$ cat src/rtl/rec_play_ctrl.sv
// Record/playback sequencer: two note slots, live passthrough, and one shared tone output.
// Define LOOP_PLAY_EN to make playback repeat until rw rises or the starting slot button rises again.
module rec_play_ctrl #(
    parameter int SLOT_DEPTH = 32,
    parameter int TICK_DIV   = 6250000
) (
    input  logic       clk,
    input  logic       rst,
    input  logic [7:0] key_in,
    input  logic       rw,
    input  logic       slot_one,
    input  logic       slot_two,
    output logic [7:0] tone_key,
    output logic       tone_en,
    output logic       rec_busy,
    output logic       play_busy,
    output logic       done,
    output logic       overflow
);
    localparam int PW = $clog2(SLOT_DEPTH);
    localparam int LW = PW + 1;
    localparam int CW = $clog2(TICK_DIV);

    typedef enum logic [1:0] {IDLE = 2'd0, REC = 2'd1, PLAY = 2'd2} state_t;

    state_t        state_q, state_d;
    logic          slot_q, slot_d;
    logic [PW-1:0] wr_ptr_q, wr_ptr_d;
    logic [PW-1:0] rd_ptr_q, rd_ptr_d;
    logic          rd_end_q, rd_end_d;
    logic [CW-1:0] cnt_q, cnt_d;
    logic [LW-1:0] len0_q, len0_d, len1_q, len1_d;
    logic          s1_q, s1_d, s2_q, s2_d;
    logic [7:0]    tone_key_q, tone_key_d;
    logic          done_q, done_d;
    logic          overflow_q, overflow_d;

    logic [7:0]    mem [2*SLOT_DEPTH];
    logic          mem_we;
    logic [LW-1:0] mem_waddr;
    logic [7:0]    mem_wdata;

    logic          req_one, req_two, tick, stop_req;
    logic [LW-1:0] len_sel;

    assign req_one = slot_one & ~s1_q;
    assign req_two = slot_two & ~s2_q;
    assign tick    = (cnt_q == CW'(TICK_DIV - 1));
    assign len_sel = slot_q ? len1_q : len0_q;

`ifdef LOOP_PLAY_EN
    assign stop_req = slot_q ? req_two : req_one;
`else
    assign stop_req = 1'b0;
`endif

    always_comb begin
        state_d    = state_q;
        slot_d     = slot_q;
        wr_ptr_d   = wr_ptr_q;
        rd_ptr_d   = rd_ptr_q;
        rd_end_d   = rd_end_q;
        cnt_d      = tick ? '0 : cnt_q + CW'(1);
        len0_d     = len0_q;
        len1_d     = len1_q;
        s1_d       = slot_one;
        s2_d       = slot_two;
        tone_key_d = tone_key_q;
        done_d     = 1'b0;
        overflow_d = 1'b0;
        mem_we     = 1'b0;
        mem_waddr  = {slot_q, wr_ptr_q};
        mem_wdata  = key_in;

        case (state_q)
            IDLE: begin
                tone_key_d = key_in;
                cnt_d      = '0;
                if (req_one || req_two) begin
                    slot_d   = ~req_one;
                    wr_ptr_d = '0;
                    rd_ptr_d = '0;
                    rd_end_d = 1'b0;
                    if (rw) begin
                        state_d = REC;
                    end else begin
                        state_d    = PLAY;
                        tone_key_d = '0;
                    end
                end
            end
            REC: begin
                tone_key_d = key_in;
                if (!rw) begin
                    if (slot_q) len1_d = {1'b0, wr_ptr_q};
                    else        len0_d = {1'b0, wr_ptr_q};
                    done_d  = 1'b1;
                    state_d = IDLE;
                end else if (tick) begin
                    mem_we = 1'b1;
                    if (wr_ptr_q == PW'(SLOT_DEPTH - 1)) begin
                        if (slot_q) len1_d = LW'(SLOT_DEPTH);
                        else        len0_d = LW'(SLOT_DEPTH);
                        overflow_d = 1'b1;
                        done_d     = 1'b1;
                        state_d    = IDLE;
                    end else begin
                        wr_ptr_d = wr_ptr_q + PW'(1);
                    end
                end
            end
            PLAY: begin
                // While in PLAY rw can only be high after rising, since entry requires rw low.
                if (rw || len_sel == '0 || stop_req) begin
                    tone_key_d = '0;
                    done_d     = 1'b1;
                    state_d    = IDLE;
                end else if (tick) begin
                    if (!rd_end_q) begin
                        tone_key_d = mem[{slot_q, rd_ptr_q}];
                        if (({1'b0, rd_ptr_q} + LW'(1)) == len_sel) rd_end_d = 1'b1;
                        else                                       rd_ptr_d = rd_ptr_q + PW'(1);
                    end else begin
`ifdef LOOP_PLAY_EN
                        tone_key_d = mem[{slot_q, {PW{1'b0}}}];
                        if (len_sel != LW'(1)) begin
                            rd_ptr_d = PW'(1);
                            rd_end_d = 1'b0;
                        end
`else
                        tone_key_d = '0;
                        done_d     = 1'b1;
                        state_d    = IDLE;
`endif
                    end
                end
            end
            default: state_d = IDLE;
        endcase
    end

    always_ff @(posedge clk) begin
        if (rst) begin
            state_q    <= IDLE;
            slot_q     <= 1'b0;
            wr_ptr_q   <= '0;
            rd_ptr_q   <= '0;
            rd_end_q   <= 1'b0;
            cnt_q      <= '0;
            len0_q     <= '0;
            len1_q     <= '0;
            s1_q       <= 1'b0;
            s2_q       <= 1'b0;
            tone_key_q <= '0;
            done_q     <= 1'b0;
            overflow_q <= 1'b0;
        end else begin
            state_q    <= state_d;
            slot_q     <= slot_d;
            wr_ptr_q   <= wr_ptr_d;
            rd_ptr_q   <= rd_ptr_d;
            rd_end_q   <= rd_end_d;
            cnt_q      <= cnt_d;
            len0_q     <= len0_d;
            len1_q     <= len1_d;
            s1_q       <= s1_d;
            s2_q       <= s2_d;
            tone_key_q <= tone_key_d;
            done_q     <= done_d;
            overflow_q <= overflow_d;
        end
    end

    // Note memory carries no reset; len gates every read.
    always_ff @(posedge clk) begin
        if (mem_we) mem[mem_waddr] <= mem_wdata;
    end

    assign tone_key  = tone_key_q;
    assign tone_en   = |tone_key_q;
    assign rec_busy  = (state_q == REC);
    assign play_busy = (state_q == PLAY);
    assign done      = done_q;
    assign overflow  = overflow_q;

endmodule

$ cat config.mk
export PLATFORM = ihp-sg13g2
export DESIGN_NAME = rec_play_ctrl
export DESIGN_NICKNAME = d
export VERILOG_FILES = /design/src/rtl/rec_play_ctrl.sv
export SDC_FILE = /design/constraint.sdc
export NUM_CORES = 1
export LEC_CHECK = 0
export BUFFER_PORTS_ARGS = -buffer_cell sg13g2_buf_4
export CAP_MARGIN = 10
export CORE_ASPECT_RATIO = 1.25
export CORE_MARGIN = 20
export CORE_UTILIZATION = 62
export CTS_CLUSTER_DIAMETER = 40
export DETAILED_ROUTE_END_ITERATION = 8
export GPL_TIMING_DRIVEN = 0
export PLACE_DENSITY_LB_ADDON = 0.3
export SLEW_MARGIN = 30
export SYNTH_ARGS = -nofsm -noshare
export SYNTH_HDL_FRONTEND = slang
export SYNTH_SLANG_ARGS = --single-unit
$ cat constraint.sdc
create_clock -name clk -period 1.8 [get_ports clk]
set_input_delay 0.09 -clock clk [delete_from_list [all_inputs] [get_ports clk]]
set_output_delay 0.09 -clock clk [all_outputs]
set_load 0.01 [all_outputs]
==> qor.csv, run 1 <==
stage,metric,value,unit
global_route,pin count of the biggest net entering global routing,17,
cells_and_area,fraction of layout cells with a size suffix above 1,16.7,%
critical_path,Slowest cell on crit path,nand4_1,
synthesis,post-synthesis cell type count,34,
timing,crit share post-route,117,%
clocking,CTS root buf,buf_16,
timing,skew final,0.0178,ns
detailed_routing,Via Count,23230,
detailed_routing,# DRC,0,
cells_and_area,Final Non-Filler Cells,3083,
detailed_routing,WL/cell,51.3,um
synthesis,"Seq/Total Area, Yosys",55.8,%
synthesis,"Avg Cell Area, Syn",24.1,um2
global_route,first-pass GRT wire length,195,mm
critical_path,Startpoint Class,flip-flop,
synthesis,Post-Syn Instances,2086,
timing,Final WS setup,-0.307,ns
global_route,initial antenna violation count,0,
critical_path,reg2reg path depth,12,
placed_design,Placed Cells,2802,
global_route,Total Routing Usage GR,17.3,%
cells_and_area,ANT cells,0,
placed_design,Final HPWL DP,94.1,mm
placed_design,buffers added on ports,23,
critical_path,Worst Path Max Fanout,8,
power_and_ir_drop,Design Power,35.4,mW
timing,Fin Hold WS,0.143,ns
die,IO Pins,26,
clocking,total clock sinks,573,
die,DIE AREA,106000,um2
timing,RSZ-0062 raised after global routing,true,
critical_path,largest stage delay on the critical path,0.35,ns
die,Initial Utilization,63.0,%
critical_path,FF-to-FF End,tone_key[3],
critical_path,crit path DAT,2.33,ns
clocking,CTS tree,built,
power_and_ir_drop,LEAKAGE,1560,nW
critical_path,"CP delay by family, top",buffers and inverters,
timing,fin crit period,2.11,ns
detailed_routing,detailed router's first-iteration violation count,2728,
detailed_routing,drt pass-1 iters,5,
critical_path,cell-by-cell trace of the critical path,"buf_8, buf_1, buf_8, buf_16, buf_16, buf_8, buf_16, mux4_1, o21ai_1, a22oi_1, nand4_1, a21oi_1",
hold_path,hold_sp,key_in[1],
detailed_routing,vias per cell,7.53,
outcome,status,finished with violations,
timing,relative slew slack,81.7,%
cells_and_area,layout net count,3013,
power_and_ir_drop,VDD IR max,17300,uV
die,Die Y,358,um
critical_path,CP Buf/Inv Count,7,
power_and_ir_drop,pwr dens,531,nW/um2
detailed_routing,Metal4 routed WL,29.1,mm
detailed_routing,DRT antenna net count,0,
hold_path,worst min path class,input pin to flip-flop,
detailed_routing,Metal3 Wirelength,57.2,mm
critical_path,R2R setup slack,-0.31,ns
detailed_routing,Final Routed Wirelength,158,mm
die,core area,79800,um2
synthesis,Synth Flop Type,dfrbpq_1,
cells_and_area,area growth from synthesis to layout,32.4,%
synthesis,Yosys reg bits,573,
timing,max-slew violations,0,
job,Max Cap Viol,0,
timing,max-fanout violation count,1,
critical_path,critical setup path kind,flip-flop to flip-flop,
global_route,vias in the first global route,21080,
critical_path,FF-to-FF Start,rd_ptr_q[0],
timing,final hold vios,0,
die,row cnt,83,
hold_path,Hold EP,mem[33][1],
synthesis,post-synthesis instance area,50300,um2
clocking,worst skew pair latency,0.35,ns
clocking,H-Tree Depth,4,
hold_path,hold depth,3,
critical_path,Worst Path Required,2.02,ns
timing,Max Clock Freq,475,MHz
timing,"Setup violations, final",257,
clocking,clock-pin slew on the worst setup and hold paths,0.03,ns
die,Tap Count,0,
synthesis,Synth Warn #,1,
placed_design,GP Congestion,0.529,
clocking,Longest Clk Path Bufs,3,
critical_path,Worst Setup End Kind,flip-flop,
timing,worst-margin pin slew,0.460,ns
outcome,violated checks,"max-fanout violations, negative setup slack",
clocking,total CTS buffers,114,
die,Horiz. Die Dim,295,um
detailed_routing,wl on Metal2,70.3,mm
global_route,grt total ovfl,0,
==> cells in the final DEF, fill, tap and decap left out, types with 39 or more instances in the layout <==
cell        n
buf_1     227
mux2_1    548
nand2_1    68
buf_4      58
dfrbpq_1  563
nand2b_1   46
a21oi_1    39
buf_8     131
buf_16    167
o21ai_1    79
nor2_2     47
tiehi     573
nor2_1     75
mux4_1    122
==> cell usage after synthesis, types with 5 or more instances <==
master | number | area share (%)
dfrbpq_1 | 573 | 56
mux2_1 | 549 | 20
mux4_1 | 122 | 9.2
nor2_1 | 121 | 1.7
buf_1 | 120 | 1.7
buf_2 | 94 | 1.7
nand2_1 | 82 | 1.2
o21ai_1 | 79 | 1.4
nand2b_1 | 49 | 0.88
a21oi_1 | 42 | 0.76
nand3_1 | 36 | 0.65
inv_1 | 25 | 0.27
buf_4 | 24 | 0.69
nand4_1 | 24 | 0.52
nor3_1 | 19 | 0.34
and2_1 | 16 | 0.29
nor2b_1 | 15 | 0.27
xnor2_1 | 13 | 0.38
xor2_1 | 13 | 0.38
a221oi_1 | 11 | 0.32
nor4_1 | 11 | 0.24
a22oi_1 | 9 | 0.19
or2_1 | 7 | 0.13
and4_1 | 5 | 0.14
==> registers in the layout (all words and copies together), names as in the netlist <==
name / flops
cnt_q: 23
len0_q: 6
len1_q: 6
state_q: 2
s1_q: 1
s2_q: 1
mem: 512
done: 1
slot_q: 1
rd_ptr_q: 5
rd_end_q: 1
tone_key: 8
overflow: 1
wr_ptr_q: 5
==> report_power, final <==
group	switching [mW]	total, mW	internal, mW
Clock	5.20	17.2	12.0
Combinational	0.633	0.829	0.196
Sequential	0.0106	17.3	17.3
==> per-stage QoR <==
step	setup TNS (ns)	worst slack [ns]	util [%]	area (um2)
finish	-17.35	-0.307	83.4	66500
global route	-66.84	-0.342	83.4	66500
CTS	0	0.000179	81.3	64900
detailed placement	-83.32	-1.56	69.7	55600
global placement	-32.29	-0.565	68.6	54700
floorplan	0	0.241	-	54400
==> how the worst max path moves through the flow <==
stage / end / startpoint / slack [ns] / depth (start not counted)
floorplan: mem[46][0] / cnt_q[18] / 0.24 / 11
finish: tone_key[3] / rd_ptr_q[0] / -0.31 / 12
global route: mem[19][1] / cnt_q[18] / -0.34 / 11
global placement: tone_key[3] / rd_ptr_q[1] / -0.56 / 8
detailed placement: tone_key[2] / rd_ptr_q[0] / -1.56 / 15
CTS: tone_key[3] / rd_ptr_q[0] / 0.0002 / 11
==> layer usage <==
metal / share of wire (%) / GRT usage (%) / up-vias
Metal5: 0.89 / 0.168 / -
Metal4: 18 / 6.34 / 181
Metal3: 36 / 23.5 / 2319
Metal2: 44 / 41.4 / 11305
Metal1: - / - / 9425
==> layout make-up <==
type | instances | area (um2)
tie | 573 | 4160
clock inverter | 41 | 323
buffer | 226 | 3500
fill | 2041 | 13300
timing repair buffer | 242 | 3390
sequential | 573 | 28100
multi-input combinational | 1245 | 20200
inverter | 25 | 138
clock buffer | 158 | 6730
==> cells by family (layout without fill, tap and decap cells) <==
family / Yosys count / in the layout / share of synthesized area, %
AO/OA/AOI/OAI: 144 / 144 / 2.77
other: 1 / 573 / 0.0144
XOR/XNOR: 26 / 26 / 0.751
AND/OR/NAND/NOR: 404 / 404 / 6.97
flip-flops: 573 / 573 / 55.8
multiplexers: 671 / 671 / 29.1
buffers and inverters: 267 / 692 / 4.58
==> what timing repair did <==
action | 4_1_cts | 5_1_grt
hold buffers | 9 | 1
endpoints found under the setup margin | 521 | 533
setup buffers | 27 | 64
gates resized for setup | 284 | 185
pin swaps | 26 | 64
hold endpoints to repair | 9 | 1
==> worst min-delay path, delay by kind of cell <==
family,cells,cell delay (ns)
mux,1,0.15
buf+inv,2,0.20
(Power assumes the default switching activity.)
==> inputs of run 2 (changes only) <==
- clock period: 1.8 -> 2.35 ns (I/O delays scaled with it)
==> run 2 against run 1 <==
  * First-iteration DRC count down 27%
  * Hold slack got worse by 0.095 ns
  * Count of clock-buffer cells in the layout stayed put
  * Via count down 11%
  * Sequential power down 24%
  * Register-to-register slack gained 0.34 ns
  * Largest cell class unchanged
  * Clock skew decreased by 0.0085 ns
  * Power is 24% lower
  * Fmax shrank 9.2%
  * The flow finishes with violations (max-fanout violations)
  * Die area stayed put
==> qor.csv, run 2 (synthesized netlist as in run 1, its figures left out) <==
stage,metric,value,unit,change
outcome,status,finished with violations,,
outcome,violated checks,max-fanout violations,,
detailed_routing,Via Count,20662,,-11%
clocking,worst skew pair latency,0.34,ns,about the same
cells_and_area,"Core Util, Final",79.2,%,-4.2 points
critical_path,critical setup path kind,flip-flop to flip-flop,,
detailed_routing,DRT antenna net count,0,,unchanged
cells_and_area,fraction of layout cells with a size suffix above 1,12.7,%,-4.0 points
global_route,Total Routing Usage GR,16.0,%,-1.3 points
timing,Setup TNS,0,ns,+17.35 ns
cells_and_area,Reg with most FFs,mem,,
timing,final hold vios,0,,unchanged
placed_design,Final HPWL DP,94.1,mm,unchanged
global_route,initial antenna violation count,0,,unchanged
clocking,total CTS buffers,114,,unchanged
timing,Max Clock Freq,431,MHz,-9.2%
detailed_routing,WL/cell,43.6,um,-15%
cells_and_area,layout net count,2935,,-2.6%
critical_path,crit path DAT,2.53,ns,+0.20 ns
clocking,Longest Clk Path Bufs,3,,unchanged
detailed_routing,drt pass-1 iters,5,,unchanged
detailed_routing,Final Routed Wirelength,131,mm,-17%
critical_path,CP Buf/Inv Count,7,,unchanged
cells_and_area,ANT cells,0,,unchanged
critical_path,Startpoint Class,flip-flop,,
clocking,CTS root buf,buf_16,,
die,core area,79800,um2,unchanged
timing,"Setup violations, final",0,,-100%
clocking,CTS tree,built,,
critical_path,FF-to-FF End,tone_key[3],,
power_and_ir_drop,pwr dens,424,nW/um2,-20%
clocking,clock-pin slew on the worst setup and hold paths,0.02,ns,about the same
detailed_routing,# DRC,0,,unchanged
critical_path,Worst Path Max Fanout,8,,unchanged
placed_design,buffers added on ports,23,,unchanged
cells_and_area,max reg flops,512,,unchanged
timing,Final WS setup,0.0296,ns,+0.337 ns
timing,max-slew violations,0,,unchanged
cells_and_area,design area,63200,um2,-5.0%
critical_path,CP Depth,12,,unchanged
global_route,first-pass GRT wire length,182,mm,-6.5%
cells_and_area,most frequent cells in the layout,"dfrbpq_1 (573), tiehi (573), mux2_1 (549), buf_1 (200), buf_16 (138)",,
critical_path,cell-by-cell trace of the critical path,"buf_2, buf_4, buf_2, buf_2, buf_8, buf_2, buf_4, mux4_1, o21ai_1, a22oi_1, nand4_1, a21oi_1",,
timing,RSZ-0062 raised after global routing,false,,
placed_design,Place WS,-1.01,ns,+0.550 ns
timing,crit share post-route,98.7,%,-18 points
global_route,grt total ovfl,0,,unchanged
timing,skew final,0.00926,ns,-0.00851 ns
critical_path,largest stage delay on the critical path,0.34,ns,about the same
timing,fin crit period,2.32,ns,+0.213 ns
placed_design,DP Area,55600,um2,unchanged
timing,worst-margin pin slew,0.629,ns,+0.169 ns
cells_and_area,filler cell count,2561,,+25%
clocking,total clock sinks,573,,unchanged
critical_path,Critical path destination,tone_key[3],,
global_route,vias in the first global route,20212,,-4.1%
cells_and_area,area growth from synthesis to layout,25.7,%,
critical_path,reg2reg path depth,12,,unchanged
critical_path,R2R setup slack,0.03,ns,+0.34 ns
timing,max-fanout violation count,1,,unchanged
die,Die Y,358,um,unchanged
power_and_ir_drop,VDD IR max,20800,uV,+20%
job,Max Cap Viol,0,,unchanged
critical_path,FF-to-FF Start,rd_ptr_q[0],,
clocking,H-Tree Depth,4,,unchanged
die,Initial Utilization,63.0,%,unchanged
die,row cnt,83,,unchanged
critical_path,Worst Setup End Kind,flip-flop,,
die,Horiz. Die Dim,295,um,unchanged
placed_design,Placed Cells,2802,,unchanged
hold_path,worst min path class,input pin to flip-flop,,
detailed_routing,vias per cell,6.88,,-8.7%
critical_path,Worst Path Required,2.56,ns,+0.54 ns
clocking,setup bufs post-CTS,0,,-100%
critical_path,CP startpoint,rd_ptr_q[0],,
cells_and_area,Final Non-Filler Cells,3005,,-2.5%
die,Tap Count,0,,unchanged
critical_path,"CP delay by family, top",buffers and inverters,,
placed_design,GP Congestion,0.529,,unchanged
detailed_routing,detailed router's first-iteration violation count,1978,,-27%
timing,relative slew slack,74.9,%,-6.8 points
power_and_ir_drop,LEAKAGE,1610,nW,+3.3%
critical_path,Slowest cell on crit path,nand4_1,,
die,DIE AREA,106000,um2,unchanged
critical_path,"most used cell, CP",buf_2,,
die,IO Pins,26,,unchanged
global_route,pin count of the biggest net entering global routing,17,,unchanged
[run 2: cell count changes in the layout (fill, tap and decap cells not counted), moves of 27 or more]
cell	change
buf_8	-90
nor2_2	-46
buf_2	+67
nor2_1	+46
buf_1	-27
buf_16	-29
[run 2: worst reg2reg max path, delay by kind of cell (launching register included)]
family / cells / stage delay, ns
flops: 1 / 0.17
buf+inv: 7 / 1.05
mux: 1 / 0.25
simple gates: 1 / 0.34
compound gates: 3 / 0.41
[run 2: final cells by class]
| cell class | instances | area, um2 | share of cell area (%) |
|---|---|---|---|
| Clock buffer | 158 | 6730 | 10.7 |
| Timing Repair Buffer | 148 | 1630 | 2.58 |
| Clock inverter | 41 | 323 | 0.511 |
| Inverter | 25 | 136 | 0.215 |
| Buffer | 242 | 2240 | 3.54 |
| Sequential cell | 573 | 28100 | 44.4 |
| Multi-Input combinational cell | 1245 | 19900 | 31.5 |
| Tie cell | 573 | 4160 | 6.58 |
[run 2: power breakdown]
group,total (mW),switching [mW],internal [mW]
logic,0.564,0.431,0.133
clock network,13.0,3.79,9.22
registers,13.2,0.00781,13.2
[run 2: worst min-delay path by stage]
stage | start | cells after the start | slack [ns] | endpoint
after global placement | slot_one | 2 | 0.28 | s1_q
after detailed placement | slot_one | 2 | 0.29 | s1_q
after CTS | key_in[2] | 4 | 0.0006 | tone_key[2]
after global routing | key_in[2] | 4 | 0.02 | tone_key[2]
after floorplan | slot_one | 1 | 0.21 | s1_q
final | key_in[0] | 4 | 0.05 | tone_key[0]
[run 2: per-layer routing]
metal   vias to the layer above  GRT usage (%)  wire length (um)
Metal1                     9247              -                 -
Metal2                     9898           38.8             62400
Metal3                     1426           22.5             50800
Metal4                       91           4.76             17000
Metal5                        -         0.0559               767
[run 2: what timing repair did]
action / CTS / global route
endpoints found under the setup margin: 10 / 20
pin swaps: 6 / 9
endpoints found under the hold margin: 4 / 0
hold buffers: 4 / 0
resized for setup: 71 / 26
[run 2: through the flow]
| step | power (mW) | hold slack [ns] |
|---|---|---|
| floorplan | 13.6 | 0.208 |
| global placement | 13.8 | 0.284 |
| detailed placement | 13.9 | 0.287 |
| CTS | 26.7 | 0.000627 |
| global route | 27.2 | 0.0152 |
| finish | 26.8 | 0.0472 |
==> inputs of run 3 (changes only) <==
- BUFFER_PORTS_ARGS: -buffer_cell sg13g2_buf_4 -> -buffer_cell sg13g2_buf_1
- GPL_ROUTABILITY_DRIVEN: not set -> 0
- REMOVE_ABC_BUFFERS: not set -> 1
==> run 3 against run 2 <==
  * The run still ends with max-fanout violations unresolved
  * Wire length shrank 20%
  * Non-clock buffer count shrank 130
  * Clock skew grew 0.0029 ns
  * Hold slack gained 0.072 ns
  * First-iteration DRC count shrank 33%
  * Global-route usage shrank 3.2 points
  * Clock power shrank 16%
  * Fmax shrank 0.51%
  * Register-to-register slack is essentially flat
  * Cell count shrank 5.6%
  * Critical path type unchanged
  * Critical endpoint is now mem[4][4]
  * Largest power group unchanged
==> qor.csv, run 3 (synthesized netlist as in run 1, its figures left out) <==
stage,metric,value,unit,change
placed_design,Final HPWL DP,75.1,mm,-20%
die,core area,79800,um2,unchanged
clocking,H-Tree Depth,4,,unchanged
die,row cnt,83,,unchanged
clocking,CTS tree,built,,
die,Tap Count,0,,unchanged
detailed_routing,WL/cell,36.7,um,-16%
timing,relative slew slack,77.3,%,+2.4 points
detailed_routing,DRT antenna net count,0,,unchanged
global_route,Total Routing Usage GR,12.8,%,-3.2 points
clocking,total CTS buffers,104,,-8.8%
power_and_ir_drop,VDD IR max,7660,uV,-63%
detailed_routing,Final Routed Wirelength,104,mm,-20%
detailed_routing,detailed router's first-iteration violation count,1323,,-33%
die,Initial Utilization,63.0,%,unchanged
critical_path,critical setup path kind,flip-flop to flip-flop,,
cells_and_area,area of the multi-input gates,20100,um2,+0.90%
power_and_ir_drop,LEAKAGE,1680,nW,+4.3%
placed_design,DP Area,53800,um2,-3.2%
hold_path,worst min path class,input pin to flip-flop,,
job,Max Cap Viol,0,,unchanged
detailed_routing,vias per cell,6.57,,-4.4%
global_route,pin count of the biggest net entering global routing,17,,unchanged
timing,Setup TNS,0,ns,unchanged
critical_path,Worst Path Required,2.56,ns,about the same
detailed_routing,Via Count,18650,,-9.7%
timing,skew final,0.0122,ns,+0.00294 ns
detailed_routing,# DRC,0,,unchanged
global_route,vias in the first global route,18991,,-6.0%
timing,Fin Hold WS,0.120,ns,+0.0724 ns
timing,max-slew violations,0,,unchanged
timing,fin crit period,2.33,ns,+0.0119 ns
die,IO Pins,26,,unchanged
cells_and_area,Final Non-Filler Cells,2838,,-5.6%
cells_and_area,area growth from synthesis to layout,20.2,%,
die,Horiz. Die Dim,295,um,unchanged
timing,RSZ-0062 raised after global routing,true,,
outcome,violated checks,max-fanout violations,,
critical_path,crit path DAT,2.54,ns,about the same
cells_and_area,most frequent cells in the layout,"dfrbpq_1 (573), tiehi (573), mux2_1 (549), buf_1 (206), mux4_1 (122)",,
cells_and_area,max reg flops,512,,unchanged
critical_path,Worst Path Max Fanout,8,,unchanged
clocking,CTS root buf,buf_16,,
timing,max-fanout violation count,1,,unchanged
detailed_routing,drt pass-1 iters,5,,unchanged
die,Die Y,358,um,unchanged
clocking,clock-pin slew on the worst setup and hold paths,0.03,ns,about the same
cells_and_area,filler cell count,2870,,+12%
placed_design,buffers added on ports,25,,+8.7%
cells_and_area,Reg with most FFs,mem,,
cells_and_area,"Core Util, Final",75.7,%,-3.5 points
critical_path,Worst Setup End Kind,flip-flop,,
power_and_ir_drop,pwr dens,407,nW/um2,-4.1%
outcome,status,finished with violations,,
cells_and_area,fraction of layout cells with a size suffix above 1,9.37,%,-3.4 points
timing,worst-margin pin slew,0.569,ns,-0.0597 ns
clocking,total clock sinks,573,,unchanged
clocking,Longest Clk Path Bufs,3,,unchanged
cells_and_area,design area,60400,um2,-4.4%
global_route,first-pass GRT wire length,153,mm,-16%
global_route,grt total ovfl,0,,unchanged
cells_and_area,FF+latch area,28100,um2,unchanged
timing,Max Clock Freq,429,MHz,-0.51%
placed_design,Placed Cells,2636,,-5.9%
timing,final hold vios,0,,unchanged
cells_and_area,ANT cells,0,,unchanged
critical_path,Startpoint Class,flip-flop,,
timing,"Setup violations, final",0,,unchanged
clocking,worst skew pair latency,0.34,ns,about the same
cells_and_area,layout net count,2795,,-4.8%
die,DIE AREA,106000,um2,unchanged
timing,crit share post-route,99.2,%,+0.51 points
global_route,initial antenna violation count,0,,unchanged
run 3: changes by cell type in the layout (fill, tap and decap cells not counted), moves of 5 or more:
cell / previous run / this run
buf_1: 200 / 206
buf_16: 138 / 115
buf_2: 100 / 28
buf_4: 65 / 12
buf_8: 41 / 22
inv_4: 13 / 8
nand2_1: 82 / 70
nand2_2: 0 / 12
nor2_1: 121 / 77
nor2_2: 1 / 45
run 3: final cells by class:
cell class | instances | share of cell area, %
Sequential cell | 573 | 46.4
Multi-Input combinational cell | 1245 | 33.2
Clock buffer | 126 | 9.06
Tie cell | 573 | 6.88
Timing Repair Buffer | 260 | 3.69
Clock inverter | 36 | 0.441
Inverter | 25 | 0.228
run 3: metrics by stage:
step           setup slack, ns  total power, mW
3_3_place_gp             -5.70             13.7
5_1_grt                 -0.134             25.0
4_1_cts                 -0.284             24.5
3_5_place_dp            -0.883             13.8
2_1_floorplan            -3.37             13.6
6_report                0.0177             24.6
run 3: layer usage:
metal	GRT usage, %	wire [um]
Metal2	33.1	55100
Metal3	18.9	42700
Metal4	0.775	6090
Metal5	0	314
run 3: path summary, 6_finish.rpt:
path                                  from          to  slack (ns)  depth (start not counted)
worst max-delay path            state_q[1]   mem[4][4]        0.02                          8
worst min-delay path                    rw  state_q[0]        0.12                          4
worst max register to register  state_q[1]   mem[4][4]        0.02                          8
worst min register to register    cnt_q[0]    cnt_q[0]        0.31                          1
run 3: power breakdown:
group	switching (mW)	total (mW)	internal, mW
registers	0.0109	13.3	13.2
clock network	3.37	10.9	7.51
logic	0.364	0.464	0.0996
total	3.74	24.6	20.8
run 3: repair_timing:
item / 4_1_cts / 5_1_grt
gates resized for setup: 57 / 29
hold buffers: 3 / 0
pin swaps: 18 / 8
setup buffers: 26 / 11
setup endpoints to repair: 450 / 314
hold endpoints to repair: 3 / 0
run 3: worst max-delay path, stage by stage, from the launching register on:
cell and delay, ns:
dfrbpq_1 0.20, buf_1 0.16, nand2b_1 0.23, inv_1 0.09, nand2_1 0.18, nor2_2 0.31
nand2_1 0.25, nor2_1 0.50, mux2_1 0.27
